`src/rtl/sm4_pkg.sv`:
```
// Shared types and constants for the SM4 word-serial front end.
// Optional CBC chaining is enabled by defining SM4_CBC_EN; without it only ECB is built.
// Holds the FSM state encoding, stream word types and the wait limits.
package sm4_pkg;

    localparam int WORD_W           = 32;
    localparam int BLK_W            = 128;
    localparam int WORDS_PER_BLK    = BLK_W / WORD_W;
    localparam int WAIT_HI_LIM      = 4;
    localparam int CORE_TIMEOUT_DEF = 63;

    typedef enum logic [2:0] {
        COLLECT = 3'd0,
        ISSUE   = 3'd1,
        WAIT_HI = 3'd2,
        WAIT_LO = 3'd3,
        OUT     = 3'd4
    } state_t;

    typedef enum logic [1:0] {
        TYPE_DATA = 2'b00,
        TYPE_KEY  = 2'b01,
        TYPE_IV   = 2'b10,
        TYPE_RSVD = 2'b11
    } stype_t;

    // Word types the current build knows how to assemble; IV only exists with chaining.
    function automatic logic type_legal(input logic [1:0] t);
`ifdef SM4_CBC_EN
        return t != TYPE_RSVD;
`else
        return (t == TYPE_DATA) || (t == TYPE_KEY);
`endif
    endfunction

endpackage

```
`src/rtl/sm4_word_pack.sv`:
```
// Purpose: packs four 32-bit words (first word -> bits [127:96]) into a 128-bit group with type check.
// Latency: group completion and errors are flagged combinationally in the cycle the 4th/bad word is accepted.
// Backpressure: none of its own; the parent qualifies acc_i with its ready.
module sm4_word_pack
    import sm4_pkg::*;
(
    input  logic              clk,
    input  logic              rstn,
    input  logic              acc_i,
    input  logic [WORD_W-1:0] dat_i,
    input  logic [1:0]        type_i,
    output logic              done_o,
    output logic              err_o,
    output logic [1:0]        type_o,
    output logic [BLK_W-1:0]  blk_o
);

    logic [BLK_W-1:0] shift_q, shift_d;
    logic [1:0]       cnt_q, cnt_d;
    logic [1:0]       type_q, type_d;

    // The finished group is the held words plus the word arriving now.
    assign blk_o  = {shift_q[BLK_W-WORD_W-1:0], dat_i};
    assign type_o = type_q;

    // Accept a word: latch type on the first word, abort the group on an illegal or changed type.
    always_comb begin
        shift_d = shift_q;
        cnt_d   = cnt_q;
        type_d  = type_q;
        done_o  = 1'b0;
        err_o   = 1'b0;
        if (acc_i) begin
            if (!type_legal(type_i) || ((cnt_q != 2'd0) && (type_i != type_q))) begin
                // Partial group is thrown away together with the offending word.
                err_o = 1'b1;
                cnt_d = 2'd0;
            end else begin
                shift_d = blk_o;
                type_d  = type_i;
                if (cnt_q == 2'(WORDS_PER_BLK - 1)) begin
                    done_o = 1'b1;
                    cnt_d  = 2'd0;
                end else begin
                    cnt_d = cnt_q + 2'd1;
                end
            end
        end
    end

    // Packer state registers.
    always_ff @(posedge clk or negedge rstn) begin
        if (!rstn) begin
            shift_q <= '0;
            cnt_q   <= 2'd0;
            type_q  <= 2'd0;
        end else begin
            shift_q <= shift_d;
            cnt_q   <= cnt_d;
            type_q  <= type_d;
        end
    end

endmodule

```
`src/rtl/sm4_word_if.sv`:
```
// Purpose: word-serial front end for the SM4 core (pack key/IV/data, strobe core, serialise result); CBC with SM4_CBC_EN.
// Latency: last input word at cycle 0 -> strobes at cycle 1; result captured when busy falls, m_valid the cycle after.
// Backpressure: one block in flight, s_ready low from issue until the 4th output word transfers; m_data held until m_ready.
module sm4_word_if
    import sm4_pkg::*;
#(
    parameter int CORE_TIMEOUT = CORE_TIMEOUT_DEF
) (
    input  logic         clk,
    input  logic         rstn,
    input  logic [31:0]  s_data,
    input  logic [1:0]   s_type,
    input  logic         s_valid,
    output logic         s_ready,
    output logic [31:0]  m_data,
    output logic         m_valid,
    input  logic         m_ready,
    output logic         m_last,
    output logic         err,
    output logic [127:0] core_din,
    output logic [127:0] core_kin,
    output logic         core_drdy,
    output logic         core_krdy,
    input  logic [127:0] core_dout,
    input  logic         core_dvld,
    input  logic         core_kvld,
    input  logic         core_bsy
);

    localparam int TW = $clog2(CORE_TIMEOUT + 1);

    state_t           state_q;
    logic             s_rdy_q;
    logic             err_q;
    logic             core_drdy_q;
    logic             core_krdy_q;
    logic [BLK_W-1:0] core_din_q;
    logic [BLK_W-1:0] core_kin_q;
    logic [BLK_W-1:0] key_q;
    logic             key_ok_q;
    logic [TW-1:0]    tmo_q;
    logic [BLK_W-1:0] out_q;
    logic [1:0]       out_cnt_q;
    logic             m_vld_q;
`ifdef SM4_CBC_EN
    logic [BLK_W-1:0] chain_q;
`endif

    logic             pk_acc;
    logic             pk_done;
    logic             pk_err;
    logic [1:0]       pk_type;
    logic [BLK_W-1:0] pk_blk;

    // The key is reloaded with every block, so the core's key-valid flag carries no information here.
    logic unused_kvld;
    assign unused_kvld = core_kvld;

    assign pk_acc = s_valid && s_rdy_q;

    sm4_word_pack u_pack (
        .clk    (clk),
        .rstn   (rstn),
        .acc_i  (pk_acc),
        .dat_i  (s_data),
        .type_i (s_type),
        .done_o (pk_done),
        .err_o  (pk_err),
        .type_o (pk_type),
        .blk_o  (pk_blk)
    );

    assign s_ready   = s_rdy_q;
    assign err       = err_q;
    assign core_drdy = core_drdy_q;
    assign core_krdy = core_krdy_q;
    assign core_din  = core_din_q;
    assign core_kin  = core_kin_q;
    assign m_valid   = m_vld_q;
    assign m_data    = out_q[BLK_W-1 -: WORD_W];
    assign m_last    = m_vld_q && (out_cnt_q == 2'(WORDS_PER_BLK - 1));

    // Block sequencer: collect groups, issue to the core, supervise busy, then stream the result out.
    always_ff @(posedge clk or negedge rstn) begin
        if (!rstn) begin
            state_q     <= COLLECT;
            s_rdy_q     <= 1'b1;
            err_q       <= 1'b0;
            core_drdy_q <= 1'b0;
            core_krdy_q <= 1'b0;
            core_din_q  <= '0;
            core_kin_q  <= '0;
            key_q       <= '0;
            key_ok_q    <= 1'b0;
            tmo_q       <= '0;
            out_q       <= '0;
            out_cnt_q   <= 2'd0;
            m_vld_q     <= 1'b0;
`ifdef SM4_CBC_EN
            chain_q     <= '0;
`endif
        end else begin
            // Pulses and strobes last exactly one cycle unless re-asserted below.
            err_q       <= 1'b0;
            core_drdy_q <= 1'b0;
            core_krdy_q <= 1'b0;
            case (state_q)
                COLLECT: begin
                    if (pk_err) begin
                        err_q <= 1'b1;
                    end
                    if (pk_done) begin
                        case (pk_type)
                            TYPE_KEY: begin
                                key_q    <= pk_blk;
                                key_ok_q <= 1'b1;
                            end
`ifdef SM4_CBC_EN
                            TYPE_IV: begin
                                chain_q <= pk_blk;
                            end
`endif
                            TYPE_DATA: begin
                                if (key_ok_q) begin
                                    // Core corrupts its key during rounds: reload it with every block.
`ifdef SM4_CBC_EN
                                    core_din_q <= pk_blk ^ chain_q;
`else
                                    core_din_q <= pk_blk;
`endif
                                    core_kin_q  <= key_q;
                                    core_drdy_q <= 1'b1;
                                    core_krdy_q <= 1'b1;
                                    s_rdy_q     <= 1'b0;
                                    state_q     <= ISSUE;
                                end else begin
                                    err_q <= 1'b1;
                                end
                            end
                            default: begin
                                err_q <= 1'b1;
                            end
                        endcase
                    end
                end
                ISSUE: begin
                    tmo_q   <= '0;
                    state_q <= WAIT_HI;
                end
                WAIT_HI: begin
                    if (core_bsy) begin
                        // Busy already seen high once, so the WAIT_LO count starts at one.
                        tmo_q   <= TW'(1);
                        state_q <= WAIT_LO;
                    end else if (tmo_q == TW'(WAIT_HI_LIM - 1)) begin
                        err_q   <= 1'b1;
                        s_rdy_q <= 1'b1;
                        state_q <= COLLECT;
                    end else begin
                        tmo_q <= tmo_q + TW'(1);
                    end
                end
                WAIT_LO: begin
                    // core_dvld is sticky, so completion is the busy fall, qualified by dvld.
                    if (!core_bsy && core_dvld) begin
                        out_q     <= core_dout;
                        out_cnt_q <= 2'd0;
                        m_vld_q   <= 1'b1;
                        state_q   <= OUT;
`ifdef SM4_CBC_EN
                        chain_q   <= core_dout;
`endif
                    end else if (tmo_q == TW'(CORE_TIMEOUT)) begin
                        err_q   <= 1'b1;
                        s_rdy_q <= 1'b1;
                        state_q <= COLLECT;
                    end else begin
                        tmo_q <= tmo_q + TW'(1);
                    end
                end
                OUT: begin
                    if (m_ready) begin
                        out_q <= {out_q[BLK_W-WORD_W-1:0], {WORD_W{1'b0}}};
                        if (out_cnt_q == 2'(WORDS_PER_BLK - 1)) begin
                            m_vld_q <= 1'b0;
                            s_rdy_q <= 1'b1;
                            state_q <= COLLECT;
                        end else begin
                            out_cnt_q <= out_cnt_q + 2'd1;
                        end
                    end
                end
                default: begin
                    s_rdy_q <= 1'b1;
                    state_q <= COLLECT;
                end
            endcase
        end
    end

endmodule

```
`config.mk`:
```
export PLATFORM = asap7
export DESIGN_NAME = sm4_word_if
export DESIGN_NICKNAME = d
export VERILOG_FILES = /design/src/rtl/sm4_pkg.sv /design/src/rtl/sm4_word_pack.sv /design/src/rtl/sm4_word_if.sv
export SDC_FILE = /design/constraint.sdc
export NUM_CORES = 1
export LEC_CHECK = 0
export ABC_AREA = 1
export BUFFER_PORTS_ARGS = -buffer_cell BUFx2_ASAP7_75t_R
export CORE_MARGIN = 1.2
export CORE_UTILIZATION = 41
export CORNER = BC
export CTS_CLUSTER_SIZE = 40
export DETAILED_ROUTE_END_ITERATION = 7
export GPL_ROUTABILITY_DRIVEN = 0
export PLACE_DENSITY = 0.7
export RECOVER_POWER = 100
export SETUP_SLACK_MARGIN = 5.0
export SLEW_MARGIN = 20
export SYNTH_ARGS = -nofsm -noshare
export SYNTH_HDL_FRONTEND = slang
export SYNTH_SLANG_ARGS = --single-unit
```
`constraint.sdc`:
```
# times in ps, capacitances in fF
create_clock -name clk -period 290 [get_ports clk]
set_input_delay 14.5 -clock clk [delete_from_list [all_inputs] [get_ports clk]]
set_output_delay 14.5 -clock clk [all_outputs]
set_load 2 [all_outputs]
```
==> impl_metrics.csv, run 1 <==
group,metric,value,unit
outcome,status,"complete, but fails checks",
outcome,failing_checks,"setup timing",
synthesis,synth.area.top_cells,"DFFASRHQNx1_ASAP7_75t_R (58%), AO21x1_ASAP7_75t_R (14%), NOR2x1_ASAP7_75t_R (13%)",
worst_setup_path,r2r_slack,-0.02,ps
power,combinational_share_of_power,7.8,%
clocking,cts_tree,"done",
worst_setup_path,critical_path.top_delay_family,"buffers and inverters",
hold_path,type_of_the_tightest_min_delay_check,"input port to flop",
hold_path,min_delay_worst_endpoint,"err",
hold_path,hold_path_depth,6,
worst_setup_path,critPathKind,"flop to flop",
routing,route.antenna.remaining_nets,0,
synthesis,synthesis.yosys.warnings,1,
hold_path,hold_start,"s_type[1]",
power,internal_power,3.945,mW
timing,maxSlewViolCount,0,
worst_setup_path,critPathMostFrequentCell,"BUFx2_ASAP7_75t_R",
synthesis,synthesis.instances,2860,
clocking,max-clock-path-buffers,3,
floorplanning,initial_core_util,41.59,%
synthesis,fraction_of_the_yosys_area_taken_by_sequential_cells,57.86,%
floorplanning,floorplan.die_area,1161,um2
synthesis,postSynthAreaPerCell,0.1439,um2
placement,place_hpwl,6794,um
clocking,clk_latency,77,ps
worst_setup_path,path_max_fanout,63,
power,vdd.ir_drop.worst,0.007192,V
routing,wl_m2,3854,um
power,sw_frac_of_total,27.12,%
power,power.share.clock,44.8,%
synthesis,netlist.top_cell.by_area,"DFFASRHQNx1_ASAP7_75t_R",
timing,tightestPinTransition,283.6,ps
routing,detailedRoute.firstPassIterationCount,4,
global_routing,grt_start_max_net_pins,73,
routing,drt-total-wl,10360,um
power,total_switching_power,1.468,mW
worst_setup_path,critical_path.n_buffers_inverters,3,
floorplanning,die_height,34.08,um
clocking,cts_buffers,35,
final_layout,final_design_area_no_fill,543.7,um2
worst_setup_path,crit_path_start_kind,"flop",
timing,rsz_0062_raised_after_global_routing,"no",
synthesis,synth_flop_cell,"DFFASRHQNx1_ASAP7_75t_R",
worst_setup_path,crit_arrival,355,ps
worst_setup_path,regToRegStartpoint,"state_q[1]",
worst_setup_path,crit_path_end_kind,"flop",
final_layout,flow.area_growth_from_synthesis,32.15,%
routing,via_per_inst,6.327,
placement,placed_cells_incl_taps,4135,
floorplanning,floorplan.die.width,34.08,um
synthesis,synth.ff_latch_count,628,
routing,via_count,31310,
synthesis,yosys.area.top_type_share,57.86,%
synthesis,synth.cell_area,411.5,um2
power,power-per-cell-area,9957,nW/um2
run,drv.max_cap_violation_count,0,
clocking,cts.root.buffer_cell,"BUFx8_ASAP7_75t_R",
power,seq_power_share,47.4,%
synthesis,async_reset_ff_share,100.0,%
worst_setup_path,cp_cell_sequence,"NAND2x2 -> NOR2x2 -> BUFx6f -> NOR2x1 -> BUFx2 -> AOI211x1 -> BUFx2 -> AO21x1",
final_layout,final_cells,4948,
routing,m4_wirelength,1100,um
routing,detailedRoute.firstIterationViolations,908,
placement,portBuffers,461,
routing,remaining_drc_errors,0,
worst_setup_path,ff2ff_path_depth,8,
clocking,h-tree-depth,2,
final_layout,final_nets,4801,
timing,min_period_over_period,100.0,%
worst_setup_path,r2r_end,"out_q[105]",
routing,routed_wire_length_per_instance,2.093,um
timing,setup-tns-final,-0.01768,ps
timing,upper_clock_frequency_limit,3448,MHz
global_routing,via_count_of_the_first_global_routing_pass,28310,
global_routing,grt_total_ovfl,0,
routing,m3_length,4838,um
final_layout,post_route_cells_drive_above_1_share,30.43,%
placement,placement.cell_area,477.8,um2
synthesis,ys_top_cells_by_count,"AO21x1_ASAP7_75t_R (652), DFFASRHQNx1_ASAP7_75t_R (628), NOR2x1_ASAP7_75t_R (626), INVx1_ASAP7_75t_R (577), BUFx2_ASAP7_75t_R (141)",
power,total_power,5.414,mW
power,leakage_power,310.5,nW
placement,place_worst_setup_slack,14.76,ps
floorplanning,core-area,989.4,um2
floorplanning,fp-row-count,116,
synthesis,yosys.cell_types.count,28,
timing,finalWorstPathRequiredPeriod,290.0,ps
floorplanning,floorplan.io_pins,463,
timing,max-slew-margin-rel,11.38,%
timing,timing.final.ws_setup,-0.01768,ps
synthesis,yosys.cell_count.top_type,"AO21x1_ASAP7_75t_R",
timing,final-setup-viol-count,1,
clocking,clk_transition_reported_paths,16,ps
clocking,cts_sinks,628,
final_layout,utilization,54.96,%
timing,finalClockSkew,9.694,ps
worst_setup_path,worstPathRequired,355,ps
worst_setup_path,worst_stage_delay_on_the_critical_path,57,ps
timing,hold_slack,3.917,ps
global_routing,grt_first_pass_wirelength,15630,um
global_routing,global_routing_usage_summed_across_all_routing_layers,10.50,%
worst_setup_path,timing.critical_path.slowest_stage_cell,"DFFASRHQNx1_ASAP7_75t_R",
timing,finalHoldViolations,0,
final_layout,antennaDiodeCount,0,
[registers in the layout, indices dropped and copies added, names as in the netlist]
register / count
m_valid: 1
out_cnt_q: 2
key_q: 128
out_q: 128
u_pack.type_o: 2
s_ready: 1
core_din: 128
core_kin: 128
u_pack.shift_q: 96
err: 1
key_ok_q: 1
state_q: 3
tmo_q: 6
u_pack.cnt_q: 2
core_krdy: 1
[power by group through the flow]
stage               sequential [mW]  combinational, mW  clock [mW]
finish                         2.56              0.423        2.43
global route                   2.56              0.445        2.53
CTS                            2.56              0.417        2.45
detailed placement             2.63              0.248           0
global placement               2.63              0.247           0
floorplan                      2.63              0.102           0
[per-layer routing]
metal | share of wire (%) | up-vias | track usage, %
M6 | 0 | 0 | 0
M3 | 47 | 2237 | 20.57
M5 | 5.4 | 0 | 3.286
M2 | 37 | 17010 | 25.35
M4 | 11 | 460 | 2.588
M1 | - | 11610 | -
M7 | 0 | - | 0
[layout by cell type, fill, tap and decap left out, types with 7 or more instances in the layout]
master	n
NOR2x1_ASAP7_75t_R	624
BUFx3_ASAP7_75t_R	26
AO32x1_ASAP7_75t_R	34
OAI21x1_ASAP7_75t_R	9
TIEHIx1_ASAP7_75t_R	628
INVx1_ASAP7_75t_R	577
DFFASRHQNx1_ASAP7_75t_R	628
AO21x1_ASAP7_75t_R	652
BUFx16f_ASAP7_75t_R	30
BUFx6f_ASAP7_75t_R	13
AOI211x1_ASAP7_75t_R	32
AND2x2_ASAP7_75t_R	38
BUFx2_ASAP7_75t_R	1265
INVx3_ASAP7_75t_R	7
AOI21x1_ASAP7_75t_R	8
NAND2x1_ASAP7_75t_R	32
[how the worst max path moves through the flow]
| stage | startpoint | endpoint | depth (start not counted) |
|---|---|---|---|
| after floorplan | u_pack.cnt_q[0] | key_q[5] | 10 |
| after global placement | u_pack.cnt_q[0] | core_din[76] | 10 |
| after detailed placement | u_pack.cnt_q[0] | core_din[77] | 10 |
| after CTS | u_pack.cnt_q[0] | core_din[7] | 12 |
| after global routing | state_q[1] | out_q[60] | 9 |
| final | state_q[1] | out_q[105] | 8 |
[layout make-up]
class / instances / area (um2)
Inverter: 579 / 25.37
Fill cell: 4737 / 445.7
Clock buffer: 44 / 11.74
Tie cell: 628 / 27.47
Timing Repair Buffer: 1301 / 96.56
Sequential cell: 628 / 238.1
Multi-Input combinational cell: 1459 / 133.3
Tap cell: 291 / 8.486
Clock inverter: 18 / 2.770
[kinds of logic (layout without fill, tap and decap cells)]
| logic type | after synthesis | in the layout | synth area share (%) |
|---|---|---|---|
| XOR/XNOR | 3 | 3 | 0.1169 |
| other | 1 | 628 | 0.01063 |
| AO/OA/AOI/OAI | 739 | 739 | 16.78 |
| buffers and inverters | 772 | 1942 | 9.766 |
| AND/OR/NAND/NOR | 717 | 717 | 15.47 |
| flip-flops | 628 | 628 | 57.86 |
[worst reg2reg max path, stage by stage, from the launching register on]
cell and delay, ps:
DFFASRHQNx1_ASAP7_75t_R 57, NAND2x2_ASAP7_75t_R 20, NOR2x2_ASAP7_75t_R 18, BUFx6f_ASAP7_75t_R 25, NOR2x1_ASAP7_75t_R 93, BUFx2_ASAP7_75t_R 19, AOI211x1_ASAP7_75t_R 7, BUFx2_ASAP7_75t_R 23
AO21x1_ASAP7_75t_R 15
[what timing repair did]
action | CTS | global route
hold buffers | 737 | 0
setup buffers | 2 | 11
setup endpoints to repair | 1 | 51
pin swaps | 1 | 10
hold endpoints to repair | 351 | 0
cloned | 0 | 1
Note: power is estimated with default switching activity, not from simulation.
==> run 2, diff against run 1 <==
--- a/config.mk
+++ b/config.mk
@@ -7,12 +7,14 @@
 export LEC_CHECK = 0
 export ABC_AREA = 1
 export BUFFER_PORTS_ARGS = -buffer_cell BUFx2_ASAP7_75t_R
+export CORE_ASPECT_RATIO = 0.6
 export CORE_MARGIN = 1.2
 export CORE_UTILIZATION = 41
 export CORNER = BC
 export CTS_CLUSTER_SIZE = 40
 export DETAILED_ROUTE_END_ITERATION = 7
 export GPL_ROUTABILITY_DRIVEN = 0
+export GPL_TIMING_DRIVEN = 0
 export PLACE_DENSITY = 0.7
 export RECOVER_POWER = 100
 export SETUP_SLACK_MARGIN = 5.0
==> impl_metrics.csv, run 2 (synthesis gave the netlist of run 1 again) <==
group,metric,value,unit
routing,route.antenna.remaining_nets,0,
timing,rsz_0062_raised_after_global_routing,"yes",
placement,portBuffers,461,
routing,detailedRoute.firstPassIterationCount,4,
worst_setup_path,worstPathRequired,389,ps
clocking,cts_buffers,30,
floorplanning,initial_core_util,41.48,%
routing,routed_wire_length_per_instance,2.463,um
timing,finalClockSkew,10.57,ps
worst_setup_path,r2r_end,"out_q[41]",
global_routing,grt_total_ovfl,0,
timing,timing.final.ws_setup,-26.63,ps
routing,via_count,34200,
timing,hold_slack,6.073,ps
timing,upper_clock_frequency_limit,3158,MHz
final_layout,num-fill-cells,4821,
timing,final-setup-viol-count,49,
clocking,max-clock-path-buffers,3,
floorplanning,core-area,992.0,um2
timing,maxSlewViolCount,25,
placement,place_hpwl,8556,um
power,vdd.ir_drop.worst,0.006273,V
routing,via_per_inst,6.742,
worst_setup_path,regToRegStartpoint,"state_q[2]",
timing,finalWorstPathRequiredPeriod,316.6,ps
clocking,cts.root.buffer_cell,"BUFx8_ASAP7_75t_R",
clocking,clk_transition_reported_paths,20,ps
routing,m3_length,5760,um
final_layout,final_nets,4993,
final_layout,mostFrequentLayoutCell,"BUFx2_ASAP7_75t_R",
hold_path,type_of_the_tightest_min_delay_check,"input port to asynchronous set/reset pin",
clocking,cts_sinks,628,
clocking,h-tree-depth,1,
run,drv.max_cap_violation_count,0,
power,power-per-cell-area,9616,nW/um2
power,total_power,5.338,mW
routing,drt-total-wl,12490,um
final_layout,utilization,55.96,%
final_layout,mostFrequentLayoutCells,"BUFx2_ASAP7_75t_R (1449), AO21x1_ASAP7_75t_R (652), DFFASRHQNx1_ASAP7_75t_R (628), TIEHIx1_ASAP7_75t_R (628), NOR2x1_ASAP7_75t_R (626)",
floorplanning,floorplan.die.width,43.30,um
routing,m4_wirelength,1704,um
placement,placed_cells_incl_taps,4181,
routing,remaining_drc_errors,0,
timing,finalHoldViolations,0,
outcome,status,"complete, but fails checks",
final_layout,post_route_cells_drive_above_1_share,33.11,%
global_routing,grt_start_max_net_pins,100,
timing,min_period_over_period,109.2,%
routing,detailedRoute.firstIterationViolations,820,
worst_setup_path,crit_path_end_kind,"asynchronous set/reset pin",
clocking,cts_tree,"done",
worst_setup_path,path_max_fanout,99,
timing,tightestPinTransition,332.7,ps
global_routing,via_count_of_the_first_global_routing_pass,31100,
final_layout,final_cells,5073,
outcome,failing_checks,"slew limit, setup timing",
clocking,clk_latency,81,ps
timing,max-slew-margin-rel,-3.955,%
global_routing,grt_first_pass_wirelength,18210,um
worst_setup_path,ff2ff_path_depth,12,
routing,wl_m2,4198,um
floorplanning,fp-row-count,90,
floorplanning,floorplan.io_pins,463,
worst_setup_path,crit_arrival,415,ps
global_routing,global_routing_usage_summed_across_all_routing_layers,12.57,%
final_layout,antennaDiodeCount,0,
final_layout,flow.area_growth_from_synthesis,34.92,%
worst_setup_path,crit_path_start_kind,"input port",
floorplanning,die_height,26.94,um
floorplanning,floorplan.die_area,1166,um2
worst_setup_path,r2r_slack,6,ps
worst_setup_path,critPathKind,"input port to asynchronous set/reset pin",
power,leakage_power,318.5,nW
run 2: changes by cell type in the layout (fill, tap and decap cells not counted), moves of 3 or more:
cell / before / now
BUFx6f_ASAP7_75t_R: 13 / 0
INVx4_ASAP7_75t_R: 2 / 6
BUFx3_ASAP7_75t_R: 26 / 44
INVx5_ASAP7_75t_R: 6 / 2
BUFx2_ASAP7_75t_R: 1265 / 1449
INVx3_ASAP7_75t_R: 7 / 2
BUFx4f_ASAP7_75t_R: 0 / 3
BUFx16f_ASAP7_75t_R: 30 / 33
run 2: how the worst max path moves through the flow:
stage | from | to | slack [ps] | cells past startpoint
after global routing | state_q[2] | out_q[41] | 2 | 12
after global placement | rstn | s_ready | -842 | 1
final | rstn | core_kin[106] | -27 | 9
after CTS | u_pack.type_o[0] | core_kin[63] | 6 | 10
after detailed placement | u_pack.type_o[0] | core_kin[62] | 13 | 10
after floorplan | u_pack.cnt_q[0] | key_q[5] | 62 | 10
run 2: power by group:
part | leakage, nW | internal [mW] | switching [mW]
Combinational | 229 | 0.221 | 0.248
Clock | 12.0 | 1.11 | 1.20
Sequential | 77.6 | 2.56 | 0
run 2: timing repair:
action,in CTS,in global routing
setup buffers,0,3
hold buffers,832,2
endpoints found under the hold margin,400,2
endpoints found under the setup margin,0,124
run 2: critical path, stage by stage:
cell and delay [ps]:
BUFx2_ASAP7_75t_R 10, BUFx2_ASAP7_75t_R 12, BUFx2_ASAP7_75t_R 12, BUFx4_ASAP7_75t_R 16, BUFx2_ASAP7_75t_R 23, BUFx16f_ASAP7_75t_R 22
BUFx16f_ASAP7_75t_R 38, BUFx16f_ASAP7_75t_R 30, BUFx2_ASAP7_75t_R 82
run 2: cell type report:
cell class,count,area [um2],area share [%]
flip-flops and latches,628,238.1,42.88
inverters,579,25.35,4.567
plain buffers,193,14.78,2.663
well taps,226,6.590,1.187
multi-input cells,1459,133.2,23.99
repair buffers,1305,96.46,17.38
tie cells,628,27.47,4.948
clock inverters,14,2.304,0.4149
clock buffers,41,10.96,1.975
run 2: through the flow:
stage,instance area (um2),setup slack (ps),setup TNS (ps)
3_5_place_dp,481.4,12.54,0
6_report,555.2,-26.63,-901.4
3_3_place_gp,479.1,-841.8,-331246
4_1_cts,555.5,5.886,0
5_1_grt,555.2,2.489,0
2_1_floorplan,438.9,61.56,0
run 2: metal layers:
layer | GRT usage [%] | vias to the layer above | share of wire [%]
M7 | 0 | - | 0
M6 | 0 | 0 | 0.024
M5 | 4.777 | 6 | 6.6
M4 | 3.625 | 641 | 14
M3 | 24.45 | 3182 | 46
M2 | 29.34 | 18390 | 34
M1 | - | 11990 | -
==> run 3, diff against run 2 <==
--- a/config.mk
+++ b/config.mk
@@ -17,7 +17,6 @@
 export GPL_TIMING_DRIVEN = 0
 export PLACE_DENSITY = 0.7
 export RECOVER_POWER = 100
-export SETUP_SLACK_MARGIN = 5.0
 export SLEW_MARGIN = 20
 export SYNTH_ARGS = -nofsm -noshare
 export SYNTH_HDL_FRONTEND = slang
==> impl_metrics.csv, run 3 (synthesis gave the netlist of run 1 again) <==
group,metric,value,unit
routing,routed_wire_length_per_instance,2.463,um
timing,max-slew-margin-rel,-10.19,%
clocking,cts_tree,"done",
floorplanning,floorplan.io_pins,463,
run,drv.max_cap_violation_count,0,
outcome,status,"complete, but fails checks",
power,leakage_power,319.4,nW
worst_setup_path,cp_num_cells,9,
timing,tightestPinTransition,352.6,ps
worst_setup_path,crit_path_end_kind,"asynchronous set/reset pin",
routing,detailedRoute.firstPassIterationCount,5,
global_routing,via_count_of_the_first_global_routing_pass,31240,
timing,hold_slack,2.340,ps
clocking,clk_transition_reported_paths,32,ps
routing,remaining_drc_errors,0,
routing,route.antenna.remaining_nets,0,
outcome,failing_checks,"slew limit, setup timing",
power,seq_power_share,48.0,%
routing,via_per_inst,6.769,
routing,m4_wirelength,1715,um
worst_setup_path,critPathKind,"input port to asynchronous set/reset pin",
floorplanning,fp-row-count,90,
final_layout,final_nets,5003,
routing,m3_length,5777,um
timing,finalWorstPathRequiredPeriod,316.4,ps
power,internal_power,3.891,mW
floorplanning,core-area,992.0,um2
routing,wl_m2,4183,um
floorplanning,floorplan.die.width,43.30,um
final_layout,mostFrequentLayoutCells,"BUFx2_ASAP7_75t_R (1470), AO21x1_ASAP7_75t_R (652), DFFASRHQNx1_ASAP7_75t_R (628), TIEHIx1_ASAP7_75t_R (628), NOR2x1_ASAP7_75t_R (626)",
timing,min_period_over_period,109.1,%
floorplanning,initial_core_util,41.48,%
global_routing,grt_total_ovfl,0,
power,total_power,5.335,mW
placement,place_worst_setup_slack,12.54,ps
final_layout,flow.area_growth_from_synthesis,35.07,%
final_layout,utilization,56.02,%
placement,place_hpwl,8556,um
worst_setup_path,worstPathRequired,388,ps
final_layout,antennaDiodeCount,0,
worst_setup_path,crit_path_start_kind,"input port",
worst_setup_path,worst_stage_delay_on_the_critical_path,80,ps
worst_setup_path,crit_arrival,414,ps
hold_path,hold_path_depth,7,
clocking,cts_sinks,628,
routing,detailedRoute.firstIterationViolations,834,
clocking,h-tree-depth,1,
hold_path,type_of_the_tightest_min_delay_check,"input port to flop",
placement,portBuffers,461,
timing,timing.final.ws_setup,-26.42,ps
timing,maxSlewViolCount,41,
worst_setup_path,critical_path.top_delay_family,"buffers and inverters",
power,power-per-cell-area,9599,nW/um2
worst_setup_path,cp_cell_sequence,"BUFx2 -> BUFx2 -> BUFx2 -> BUFx4 -> BUFx2 -> BUFx16f -> BUFx16f -> BUFx16f -> BUFx2",
floorplanning,die_height,26.94,um
timing,setup-tns-final,-878.2,ps
global_routing,global_routing_usage_summed_across_all_routing_layers,12.60,%
clocking,cts.root.buffer_cell,"BUFx8_ASAP7_75t_R",
worst_setup_path,critPathMostFrequentCell,"BUFx2_ASAP7_75t_R",
final_layout,post_route_cells_drive_above_1_share,33.27,%
power,vdd.ir_drop.worst,0.006176,V
timing,finalHoldViolations,0,
worst_setup_path,path_max_fanout,99,
power,sw_frac_of_total,27.05,%
power,power.share.clock,43.2,%
routing,via_count,34410,
worst_setup_path,critical_path.n_buffers_inverters,9,
timing,finalClockSkew,15.01,ps
clocking,clk_latency,88,ps
final_layout,mostFrequentLayoutCell,"BUFx2_ASAP7_75t_R",
clocking,cts_buffers,30,
global_routing,grt_first_pass_wirelength,18280,um
timing,upper_clock_frequency_limit,3160,MHz
worst_setup_path,ff2ff_path_depth,9,
timing,rsz_0062_raised_after_global_routing,"no",
power,total_switching_power,1.443,mW
worst_setup_path,timing.critical_path.slowest_stage_cell,"BUFx2_ASAP7_75t_R",
global_routing,grt_start_max_net_pins,100,
routing,drt-total-wl,12520,um
timing,final-setup-viol-count,48,
floorplanning,floorplan.die_area,1166,um2
clocking,max-clock-path-buffers,3,
power,combinational_share_of_power,8.8,%
[run 3: metal layers]
layer / vias to the layer above / global-route usage [%] / part of all wire (%)
M3: 3256 / 24.52 / 46
M5: 14 / 4.665 / 6.6
M7: - / 0.05708 / 0.064
M1: 12010 / - / -
M6: 6 / 0.005275 / 0.056
M4: 655 / 3.674 / 14
M2: 18470 / 29.41 / 33
[run 3: power groups by stage]
stage | logic [mW] | clock network, mW | registers [mW]
6_report | 0.468 | 2.30 | 2.56
2_1_floorplan | 0.102 | 0 | 2.63
4_1_cts | 0.453 | 2.31 | 2.56
5_1_grt | 0.489 | 2.40 | 2.56
3_3_place_gp | 0.234 | 0 | 2.79
3_5_place_dp | 0.249 | 0 | 2.63
[run 3: path summary, 6_finish.rpt]
kind,slack (ps),endpoint,from
worst max-delay path,-26,core_din[108],rstn
worst min-delay path,2,out_q[64],core_dout[64]
worst max register to register,-0.6,out_q[117],state_q[1]
worst min register to register,40,key_ok_q,key_ok_q
max in group clk,-0.6,out_q[117],state_q[1]
min in group asynchronous,5,core_din[51],rstn
[run 3: what timing repair did]
action | in CTS | in global routing
setup endpoints to repair | 0 | 79
hold buffers | 844 | 0
hold endpoints to repair | 400 | 0
setup buffers | 0 | 3
[run 3: stage by stage]
| step | instances | instance area [um2] |
|---|---|---|
| global placement | 4174 | 479.1 |
| detailed placement | 4181 | 481.4 |
| floorplan | 3487 | 438.9 |
| finish | 5083 | 555.8 |
| CTS | 5080 | 556.3 |
| global route | 5083 | 555.8 |
[run 3: layout make-up]
class	instances	area, um2
tap	226	6.590
clock inverter	14	2.304
clock buffer	41	10.96
fill	4814	436.3
timing repair buffer	1315	97.18
inverter	579	25.35
sequential	628	238.1
tie	628	27.47
buffer	193	14.61
multi-input combinational	1459	133.2
[run 3: worst min-delay path: cells and delay by family]
family | cells | cell delay, ps
buf+inv | 5 | 61
compound gates | 2 | 29
